Note: the PDK is modified. The flow below ran on IHP SG13G2 with a modified .lib file, in which the cells' delays, pin capacitances and power were randomly rescaled. The results are therefore not those of the original IHP SG13G2. The other PDK files (.lef, .gds, wire RC) are unchanged.

<file path="config.mk">
export PLATFORM = ihp-sg13g2
export DESIGN_NAME = edge_detector_multi
export DESIGN_NICKNAME = d
export VERILOG_FILES = /design/src/rtl/edge_pkg.sv /design/src/rtl/edge_chan.sv /design/src/rtl/edge_detector_multi.sv
export SDC_FILE = /design/constraint.sdc
export NUM_CORES = 1
export LEC_CHECK = 0
export BUFFER_PORTS_ARGS = -buffer_cell sg13g2_buf_4
export CAP_MARGIN = 5
export CORE_MARGIN = 22
export CORE_UTILIZATION = 26
export CTS_CLUSTER_SIZE = 4
export DETAILED_ROUTE_END_ITERATION = 8
export GPL_TIMING_DRIVEN = 0
export LIB_FILES = /design/modified/sg13g2_stdcell_typ_1p20V_25C.lib
export SETUP_SLACK_MARGIN = 0.1
export SLEW_MARGIN = 20
export SYNTH_ARGS = -nofsm -noshare
export SYNTH_HDL_FRONTEND = slang
export SYNTH_SLANG_ARGS = --single-unit
</file>
<file path="constraint.sdc">
create_clock -name clk -period 1.13 [get_ports clk]
set_input_delay 0.0565 -clock clk [delete_from_list [all_inputs] [get_ports clk]]
set_output_delay 0.0565 -clock clk [all_outputs]
set_load 0.02 [all_outputs]
</file>
<file path="src/rtl/edge_pkg.sv">
// Shared types for the multi-channel edge detector: per-channel debounce state
// and the 2-bit edge-select encoding.
package edge_pkg;

    typedef enum logic [1:0] {
        LOW       = 2'b00,
        RISE_WAIT = 2'b01,
        HIGH      = 2'b10,
        FALL_WAIT = 2'b11
    } edge_state_t;

    typedef enum logic [1:0] {
        MODE_OFF  = 2'b00,
        MODE_RISE = 2'b01,
        MODE_FALL = 2'b10,
        MODE_BOTH = 2'b11
    } edge_mode_t;

    // Bit 0 of the mode enables rising edges, bit 1 enables falling edges.
    function automatic logic edge_enabled(input edge_mode_t m, input logic is_rise);
        return is_rise ? m[0] : m[1];
    endfunction

endpackage

</file>
<file path="src/rtl/edge_chan.sv">
// One edge-detector channel: synchroniser chain, debounce counter, Mealy edge FSM
// and sticky pending flag.
//
//   state     | meaning
//   ----------|---------------------------------------------------------
//   LOW       | accepted level is 0, synced input agrees
//   RISE_WAIT | accepted level is 0, counting consecutive synced 1s
//   HIGH      | accepted level is 1, synced input agrees
//   FALL_WAIT | accepted level is 1, counting consecutive synced 0s
module edge_chan
    import edge_pkg::*;
#(
    parameter int SYNC_STAGES     = 2,
    parameter int DEBOUNCE_CYCLES = 1
) (
    input  logic       clk,
    input  logic       rst_n,
    input  logic       level,
    input  logic [1:0] mode,
    input  logic       clr,
    output logic       tick,
    output logic       level_db,
    output logic       pending
);

    localparam int CNT_W = $clog2(DEBOUNCE_CYCLES + 1);
    localparam logic [CNT_W-1:0] CNT_LAST = CNT_W'(DEBOUNCE_CYCLES - 1);
    localparam logic [CNT_W-1:0] CNT_ONE  = CNT_W'(1);

    logic [SYNC_STAGES-1:0] sync_q;
    logic                   s;
    edge_state_t            state_reg, state_next;
    logic [CNT_W-1:0]       cnt_reg, cnt_next;
    logic                   rise_evt, fall_evt;
    edge_mode_t             mode_e;

    assign s      = sync_q[SYNC_STAGES-1];
    assign mode_e = edge_mode_t'(mode);

    always_ff @(posedge clk or negedge rst_n) begin
        if (!rst_n) begin
            sync_q <= '0;
        end else begin
            sync_q <= {sync_q[SYNC_STAGES-2:0], level};
        end
    end

    always_comb begin
        state_next = state_reg;
        cnt_next   = cnt_reg;
        rise_evt   = 1'b0;
        fall_evt   = 1'b0;
        tick       = 1'b0;
        case (state_reg)
            LOW: begin
                if (s) begin
                    if (DEBOUNCE_CYCLES == 1) begin
                        state_next = HIGH;
                        rise_evt   = 1'b1;
                    end else begin
                        state_next = RISE_WAIT;
                        cnt_next   = CNT_ONE;
                    end
                end
            end
            RISE_WAIT: begin
                if (!s) begin
                    state_next = LOW;
                    cnt_next   = '0;
                end else if (cnt_reg == CNT_LAST) begin
                    state_next = HIGH;
                    cnt_next   = '0;
                    rise_evt   = 1'b1;
                end else begin
                    cnt_next = cnt_reg + CNT_ONE;
                end
            end
            HIGH: begin
                if (!s) begin
                    if (DEBOUNCE_CYCLES == 1) begin
                        state_next = LOW;
                        fall_evt   = 1'b1;
                    end else begin
                        state_next = FALL_WAIT;
                        cnt_next   = CNT_ONE;
                    end
                end
            end
            FALL_WAIT: begin
                if (s) begin
                    state_next = HIGH;
                    cnt_next   = '0;
                end else if (cnt_reg == CNT_LAST) begin
                    state_next = LOW;
                    cnt_next   = '0;
                    fall_evt   = 1'b1;
                end else begin
                    cnt_next = cnt_reg + CNT_ONE;
                end
            end
            default: begin
                state_next = LOW;
                cnt_next   = '0;
            end
        endcase
        tick = (rise_evt & edge_enabled(mode_e, 1'b1)) |
               (fall_evt & edge_enabled(mode_e, 1'b0));
    end

    // level_db is registered from the next state so it changes together with state_reg.
    always_ff @(posedge clk or negedge rst_n) begin
        if (!rst_n) begin
            state_reg <= LOW;
            cnt_reg   <= '0;
            level_db  <= 1'b0;
            pending   <= 1'b0;
        end else begin
            state_reg <= state_next;
            cnt_reg   <= cnt_next;
            level_db  <= (state_next == HIGH) || (state_next == FALL_WAIT);
            pending   <= tick | (pending & ~clr);
        end
    end

endmodule

</file>
<file path="src/rtl/edge_detector_multi.sv">
// N-channel edge detector for asynchronous level inputs; each channel is an
// independent edge_chan, with a combined pending flag for interrupt aggregation.
module edge_detector_multi
    import edge_pkg::*;
#(
    parameter int N_CH            = 4,
    parameter int SYNC_STAGES     = 2,
    parameter int DEBOUNCE_CYCLES = 1
) (
    input  logic              clk,
    input  logic              rst_n,
    input  logic [N_CH-1:0]   level,
    input  logic [2*N_CH-1:0] mode,
    input  logic [N_CH-1:0]   clr,
    output logic [N_CH-1:0]   tick,
    output logic [N_CH-1:0]   level_db,
    output logic [N_CH-1:0]   pending,
    output logic              any_pending
);

    for (genvar i = 0; i < N_CH; i++) begin : g_ch
        edge_chan #(
            .SYNC_STAGES    (SYNC_STAGES),
            .DEBOUNCE_CYCLES(DEBOUNCE_CYCLES)
        ) u_chan (
            .clk     (clk),
            .rst_n   (rst_n),
            .level   (level[i]),
            .mode    (mode[2*i+1:2*i]),
            .clr     (clr[i]),
            .tick    (tick[i]),
            .level_db(level_db[i]),
            .pending (pending[i])
        );
    end

    assign any_pending = |pending;

endmodule
</file>
<file path="ihp-sg13g2_excerpts/config.mk">
# Some lines of ihp-sg13g2/config.mk
# The design's config.mk overrides what is set with ?=.
export DONT_USE_CELLS += \
sg13g2_lgcp_1 \
sg13g2_sighold \
sg13g2_slgcp_1 \
sg13g2_dfrbp_2
export CORE_MARGIN ?= 17.5
export PLACE_DENSITY ?= 0.65
export MIN_ROUTING_LAYER    ?= Metal2
export MAX_ROUTING_LAYER    ?= Metal5
</file>
<file path="ihp-sg13g2_excerpts/tech.lef">
# Some lines of ihp-sg13g2/lef/sg13g2_tech.lef
LAYER Metal1
  TYPE ROUTING ;
  DIRECTION HORIZONTAL ;
  PITCH 0.42 ;
  WIDTH 0.16 ;
END Metal1
LAYER Metal2
  TYPE ROUTING ;
  DIRECTION VERTICAL ;
  PITCH 0.48 ;
  WIDTH 0.20 ;
END Metal2
LAYER Metal3
  TYPE ROUTING ;
  DIRECTION HORIZONTAL ;
  PITCH 0.42 ;
  WIDTH 0.20 ;
END Metal3
LAYER Metal4
  TYPE ROUTING ;
  DIRECTION VERTICAL ;
  PITCH 0.48 ;
  WIDTH 0.20 ;
END Metal4
LAYER Metal5
  TYPE ROUTING ;
  DIRECTION HORIZONTAL ;
  PITCH 0.42 ;
  WIDTH 0.20 ;
END Metal5
# Some lines of ihp-sg13g2/lef/sg13g2_stdcell.lef
SITE CoreSite
  CLASS CORE ;
  SIZE 0.48 BY 3.78 ;
END CoreSite
</file>
<file path="ihp-sg13g2_excerpts/setRC.tcl">
# Some lines of ihp-sg13g2/setRC.tcl
# Resistance in kohm and capacitance in pF, per um of wire. Final timing uses extracted values instead.
set_layer_rc -layer Metal2 -resistance 2.53519E-03 -capacitance 1.69121E-04
set_layer_rc -layer Metal3 -resistance 1.54329E-03 -capacitance 1.82832E-04
set_layer_rc -layer Metal4 -resistance 6.31424E-04 -capacitance 1.66454E-04
set_layer_rc -layer Metal5 -resistance 6.84051E-04 -capacitance 8.57431E-05
set_wire_rc -signal -resistance 2.07259E-03 -capacitance 1.73072E-04
set_wire_rc -clock -resistance 2.48603E-03 -capacitance 1.44812E-04
</file>
<file path="ihp-sg13g2_excerpts/modified/cells.lib">
/* Modified .lib (not the original IHP SG13G2 values) */
/* An excerpt, not the whole library; the values are the modified ones that the flow read. Cells:
   for some kinds of gate, the type with the most instances after synthesis. It also covers part of
   the worst setup path after synthesis. Some of that path's arcs have their delay table, with only
   the index points near the path's slews and loads. The other tables are samples, cut to their
   first index points. Everything else is left out. */
/* /design/modified/sg13g2_stdcell_typ_1p20V_25C.lib (modified) */
library (sg13g2_stdcell_typ_1p20V_25C) {
  delay_model : table_lookup;
  capacitive_load_unit (1,pf);
  leakage_power_unit : "1pW";
  time_unit : "1ns";
  voltage_unit : "1V";
  nom_voltage : 1.2;
  power_lut_template (POWER_7x7ds1) {
    variable_1 : input_transition_time;
    variable_2 : total_output_net_capacitance;
  }
  lu_table_template (TIMING_DELAY_7x7ds1) {
    variable_1 : input_net_transition;
    variable_2 : total_output_net_capacitance;
  }
  power_lut_template (passive_POWER_7x1ds1) {
    variable_1 : input_transition_time;
  }
  cell (sg13g2_buf_1) {
    area : 7.2576;
    cell_leakage_power : 55.1585;
    pin (X) {
      direction : "output";
      function : "A";
      timing () {
        related_pin : "A";
        timing_sense : positive_unate;
        timing_type : combinational;
        cell_rise (TIMING_DELAY_7x7ds1) {
          index_1 ("0.0186, 0.0966");
          index_2 ("0.001, 0.0234, 0.039");
          values ( \
            "0.0357846, 0.0830268, 0.114402", \
            "0.0597415, 0.107444, 0.13887" \
          );
        }
      }
      internal_power () {
        related_pin : "A";
        rise_power (POWER_7x7ds1) {
          index_1 ("0.0186, 0.0966");
          index_2 ("0.001, 0.0234");
          values ( \
            "0.00525727, 0.00563447", \
            "0.00500761, 0.00531678" \
          );
        }
      }
    }
    pin (A) {
      direction : "input";
      capacitance : 0.00314611;
    }
  }
  cell (sg13g2_dfrbpq_1) {
    area : 48.9888;
    cell_leakage_power : 250.153;
    pin (Q) {
      direction : "output";
      function : "IQ";
      timing () {
        related_pin : "CLK";
        timing_sense : non_unate;
        timing_type : rising_edge;
        cell_fall (TIMING_DELAY_7x7ds1) {
          index_1 ("0.0186, 0.0966, 0.174");
          index_2 ("0.001, 0.0234");
          values ( \
            "0.137314, 0.186115", \
            "0.170786, 0.219699", \
            "0.193288, 0.242175" \
          );
        }
      }
    }
    pin (CLK) {
      direction : "input";
      capacitance : 0.00318513;
      internal_power () {
        rise_power (passive_POWER_7x1ds1) {
          index_1 ("0.0186, 0.0966, 0.174");
          values ( \
            "0.00983165, 0.00948784, 0.00951134" \
          );
        }
      }
    }
    pin (D) {
      direction : "input";
      capacitance : 0.00163256;
    }
    pin (RESET_B) {
      direction : "input";
      capacitance : 0.00584966;
    }
    ff (IQ,IQN) {
      clear : "RESET_B'";
      clocked_on : "CLK";
      next_state : "D";
    }
  }
  cell (sg13g2_nand2_1) {
    area : 7.2576;
    pin (Y) {
      direction : "output";
      function : "!(A*B)";
      timing () {
        related_pin : "B";
        timing_sense : negative_unate;
        timing_type : combinational;
        cell_rise (TIMING_DELAY_7x7ds1) {
          index_1 ("0.0966, 0.174, 0.3294");
          index_2 ("0.001, 0.0234, 0.039");
          values ( \
            "0.0564155, 0.144151, 0.192254", \
            "0.0712129, 0.181548, 0.234849", \
            "0.0907761, 0.240139, 0.306723" \
          );
        }
      }
    }
    pin (A) {
      direction : "input";
      capacitance : 0.0041846;
    }
    pin (B) {
      direction : "input";
      capacitance : 0.00431827;
    }
  }
  cell (sg13g2_nand3b_1) {
    area : 12.7008;
    cell_leakage_power : 108.964;
    pin (Y) {
      direction : "output";
      function : "!(!A_N*B*C)";
      timing () {
        related_pin : "A_N";
        timing_sense : positive_unate;
        timing_type : combinational;
        cell_fall (TIMING_DELAY_7x7ds1) {
          index_1 ("0.0186, 0.0966, 0.174");
          index_2 ("0.001, 0.0234");
          values ( \
            "0.0822399, 0.231182", \
            "0.116326, 0.265288", \
            "0.137303, 0.286345" \
          );
        }
      }
      internal_power () {
        related_pin : "C";
        rise_power (POWER_7x7ds1) {
          index_1 ("0.0186, 0.0966, 0.174");
          index_2 ("0.001, 0.0234, 0.039");
          values ( \
            "0.00182773, 0.00184045, 0.00181381", \
            "0.00167494, 0.00176284, 0.00175006", \
            "0.00172409, 0.00171875, 0.00174225" \
          );
        }
      }
    }
    pin (A_N) {
      direction : "input";
      capacitance : 0.00322271;
    }
    pin (B) {
      direction : "input";
      capacitance : 0.00431098;
    }
    pin (C) {
      direction : "input";
      capacitance : 0.00433527;
    }
  }
  cell (sg13g2_or4_1) {
    area : 14.5152;
    cell_leakage_power : 62.0545;
    pin (X) {
      direction : "output";
      function : "(A+B+C+D)";
      timing () {
        related_pin : "A";
        timing_sense : positive_unate;
        timing_type : combinational;
        cell_rise (TIMING_DELAY_7x7ds1) {
          index_1 ("0.0186, 0.0966");
          index_2 ("0.001, 0.0234");
          values ( \
            "0.0695765, 0.141307", \
            "0.113949, 0.185522" \
          );
        }
      }
    }
    pin (A) {
      direction : "input";
      capacitance : 0.00318306;
    }
    pin (B) {
      direction : "input";
      capacitance : 0.00307149;
    }
    pin (C) {
      direction : "input";
      capacitance : 0.0030312;
    }
    pin (D) {
      direction : "input";
      capacitance : 0.00293022;
    }
  }
}
</file>
# results with the modified .lib
== After elaboration in Yosys (flattened, before gate mapping) ==
Index checks and enable logic that the tools add are counted.
Widths: inputs -> output; s select.

* Input port bits: 18
* Logic and storage cells: 153
* Flip-flop bits (word level): 28
* Output and inout bits: 13

* Equality and inequality tests: 20
* Bitwise gates (word level): 24
* Reduce and logical (&&, ||, !) cells: 13
* Add/subtract/negate cells: 4
* Muxes and demuxes: 72

{| class="wikitable"
|+ Operators with widths
! cell !! number
|-
| $mux 2 || 24
|-
| $eq 2x2->1 const B || 16
|-
| $mux 1 || 32
|-
| $pmux 2 s4 || 4
|-
| $pmux 1 s2 || 12
|-
| $and 1x1->1 || 12
|-
| $eq 2x1->1 const B || 4
|-
| $logic_not 2->1 || 4
|-
| $or 1x1->1 || 8
|-
| $reduce_bool 2->1 || 4
|-
| $add 1x1->1 const B || 4
|-
| $logic_or 1x1->1 || 4
|-
| $not 1->1 || 4
|-
| $reduce_or 4->1 || 1
|}

== Depth between registers and ports, before layout ==
* Word-level depth: 6
* Mapped depth: 3

== Cells and area by module ==
From an unflattened synthesis, not the netlist that was laid out.

* Cells, all modules: 37
* Area total of the unflattened synthesis: 1001.5 µm²

{| class="wikitable"
|+ By module, submodules not included
! module !! seq. area each (µm²) !! area an instance (µm²) !! instances !! cells an instance
|-
| edge_chan || 196.0 || 246.8 || 4 || 9
|-
| edge_detector_multi || 0.0 || 14.5 || 1 || 1
|}

== Worst setup path after synthesis ==
Ideal clock, no wire load.

* Kind: reg2out
* Start point: register, netlist name g_ch[0].u_chan.level_db
* End point: output port tick[0]
* Cell stages (with the launch flop): 4
* Required time: 1.074 ns
* Arrival: 0.440 ns
* Setup slack: 0.633 ns
* Path through: dfrbpq_1 > nand3b_1 > nand2_1 > buf_1

{| class="wikitable"
|+ RTL lines
! what !! RTL line !! source
|-
| end: declaration || edge_detector_multi.sv:15 || <nowiki>output logic [N_CH-1:0] tick,</nowiki>
|}

== Cells and area after synthesis, for the excerpt's cell types ==
{| class="wikitable"
|+ Instances and area
! library cell !! number !! area (µm²)
|-
| dfrbpq_1 || 16 || 783.8
|-
| buf_1 || 12 || 87.1
|-
| nand3b_1 || 8 || 101.6
|-
| nand2_1 || 4 || 29.0
|-
| or4_1 || 1 || 14.5
|-
| types not in the excerpt (2) || 8 || 72.6
|-
| all cells || 49 || 1088.6
|}

== Worst setup path after synthesis, arc by arc ==
Ideal clock, no wire load.

* Kind: reg2out
* Launch clock arrival: 0.0000 ns

{| class="wikitable"
|+ Arcs
! library cell !! pins !! transitions !! slew at the input (ns) !! load (pF) !! arc delay (ns)
|-
| dfrbpq_1 || CLK to Q || rise to fall || 0.0000 || 0.0104 || 0.1499
|-
| nand3b_1 || A_N to Y || fall to fall || 0.0370 || 0.0084 || 0.1392
|-
| nand2_1 || B to Y || fall to rise || 0.1041 || 0.0032 || 0.0666
|-
| buf_1 || A to X || rise to rise || 0.0470 || 0.0200 || 0.0847
|}

* Arrival: 0.4404 ns
* Required time: 1.0735 ns
* Setup slack: 0.6331 ns

# results with the modified .lib
==> results.json <==
{
  "netlist_instances": 49,
  "areaGrowthSynthToFinish_pct": 51.5,
  "rows": 16,
  "cts-resized-gates": 0,
  "syn-cell-area_um2": 1090,
  "crit_fanout": 3,
  "synth_nets": 67,
  "antenna_cells": 0,
  "pwr-share-seq_pct": 66.9,
  "grt_max_degree": 9,
  "grt_use_total_pct": 3.01,
  "avgSynthCellArea_um2": 22.2,
  "grt_first_pass_wirelength_um": 3610,
  "yosysSeqAreaShare_pct": 72.0,
  "clock_sinks": 16,
  "crit_path_end_kind": "output pin",
  "peakVddDrop_mv": 6.84,
  "layout_min_cycle_time_ns": 0.741,
  "place_congestion": 0.525,
  "p_sw_share_pct": 19.5,
  "vias": 429,
  "fanout_violations": 0,
  "reg2reg_from": "g_ch[2].u_chan.level_db",
  "postCtsSetupBuffers": 0,
  "grt_pass1_vias": 496,
  "final_max_slew_viol_count": 0,
  "switchingPower_uw": 209,
  "power.internal_uw": 864,
  "cp_data_arrival_time_ns": 0.68,
  "start_kind": "flop",
  "top_regs": "g_ch.u_chan.sync_q: 8 flops, g_ch.u_chan.pending: 4 flops, g_ch.u_chan.level_db: 3 flops",
  "routedWlPerCell_um": 25.9,
  "grt_overflow": 0,
  "fin_util_pct": 42.4,
  "cts_buffer_depth": 2,
  "relSlewSlack_pct": 92.9,
  "fmax_mhz": 1350,
  "n_fill_cell": 241,
  "clock_skew_ns": 0.00195,
  "path_clk_slew_ns": 0.04,
  "numPortBuffers": 30,
  "p_comb_share_pct": 13.5,
  "yosysUniqueCellTypes": 7,
  "holdWs_ns": 0.0704,
  "drc": 0,
  "dr.pass1.iters": 4,
  "outcome": "finished, final reports clean",
  "h-tree-depth": 2,
  "hpwl_um": 1950,
  "crit_type": "flop to output pin",
  "die_w_um": 109,
  "r2r_slack_ns": 0.60,
  "p_per_area_nw_per_um2": 651,
  "wirelength_um": 2330,
  "ant_nets": 0,
  "cp.required_ns": 1.07,
  "drtIter0Drc": 18,
  "clkLatencyLatePin_ns": 0.13,
  "pwr-share-clk_pct": 19.7,
  "initial_utilization_pct": 28.0,
  "final-setup-viol-count": 0,
  "die_h_um": 109,
  "cap_violations": 0,
  "hold_violations": 0,
  "synth_warnings": 1,
  "antenna_found_initial": 0,
  "layout-drive-gt1-share_pct": 38.9,
  "final_area_um2": 1650,
  "r2r.worst_path.cells": 2,
  "cts_tree": "built",
  "io_pins": 31,
  "rsz0062_at_grt": "false",
  "vias_per_cell": 4.77,
  "regMostFlops": "g_ch.u_chan.sync_q",
  "finalSetupTns_ns": 0,
  "dieArea_um2": 11800,
  "period_share_pct": 65.5,
  "worstMarginPinSlew_ns": 0.177,
  "cts_buffers": 5,
  "clockRootBuffer": "buf_2",
  "core_um2": 3890,
  "largest_reg_flops": 8,
  "hold_path.class": "primary input to async pin",
  "ys_ff_latch": 16,
  "tap_cells": 0,
  "rr_endpoint": "g_ch[2].u_chan.pending",
  "num-nets-final": 110,
  "placed_area_um2": 1540,
  "p_leak_nw": 120
}
[power groups by stage]
stage	sequential [mW]	combinational [mW]	clock [mW]
floorplan	0.720	0.0521	0
global placement	0.724	0.134	0
detailed placement	0.725	0.139	0
CTS	0.719	0.148	0.218
global route	0.721	0.157	0.240
finish	0.718	0.145	0.211
[metal layers]
metal | routed length, um | vias up | track usage, %
Metal5 | 0 | - | 0
Metal4 | 6 | 0 | 0
Metal3 | 1030 | 4 | 4.80
Metal2 | 1290 | 175 | 7.59
Metal1 | - | 250 | -
[synth_stat cells]
cell       n  area, um^2
or4_1      1        14.5
nand2b_1   4        36.3
nand3b_1   8         102
dfrbpq_1  16         784
nand2_1    4        29.0
nand3_1    4        36.3
buf_1     12        87.1
[through the flow]
stage	setup WS (ns)	power (mW)	instances
after global routing	0.342	1.12	90
after floorplan	0.633	0.772	49
after global placement	0.567	0.858	79
after detailed placement	0.496	0.865	81
final	0.389	1.07	90
after CTS	0.381	1.09	90
[layout make-up]
| cell class | count | area, um^2 | share of cell area, % |
|---|---|---|---|
| clock buffers | 5 | 45.4 | 2.75 |
| repair buffers | 36 | 515 | 31.2 |
| plain buffers | 12 | 87.1 | 5.28 |
| flip-flops and latches | 16 | 784 | 47.5 |
| multi-input cells | 21 | 218 | 13.2 |
[cell families (layout without fill, tap and decap cells)]
kind of cell / count (synthesis) / count (layout) / share of synthesized area [%]
and+or+nand+nor: 21 / 21 / 20.0
buffers and inverters: 12 / 53 / 8.00
DFF: 16 / 16 / 72.0
[cell usage in the layout (no fill, tap or decap), drive strengths merged]
cell type and count:
or4 1, nand2 4, nand3b 8, buf 49, dlygate4sd3 4, nand2b 4, nand3 4, dfrbpq 16
[timing repair]
action,in CTS,in global routing
setup endpoints to repair,0,0
endpoints found under the hold margin,4,0
hold buffers,4,0
[worst max-delay path by stage]
stage / from / endpoint / slack, ns / cells after the start
after floorplan: g_ch[0].u_chan.level_db / tick[0] / 0.63 / 3
after global placement: g_ch[0].u_chan.level_db / tick[0] / 0.57 / 4
after detailed placement: rst_n / g_ch[2].u_chan.level_db / 0.50 / 3
after CTS: g_ch[2].u_chan.level_db / tick[2] / 0.38 / 4
after global routing: g_ch[2].u_chan.level_db / tick[2] / 0.34 / 4
final: g_ch[2].u_chan.level_db / tick[2] / 0.39 / 4
[worst max-delay path: stages (launching register included)]
cell	delay [ns]
dfrbpq_1	0.17
nand3b_1	0.17
nand2_1	0.09
buf_1	0.06
buf_4	0.07
(Power assumes the default switching activity.)
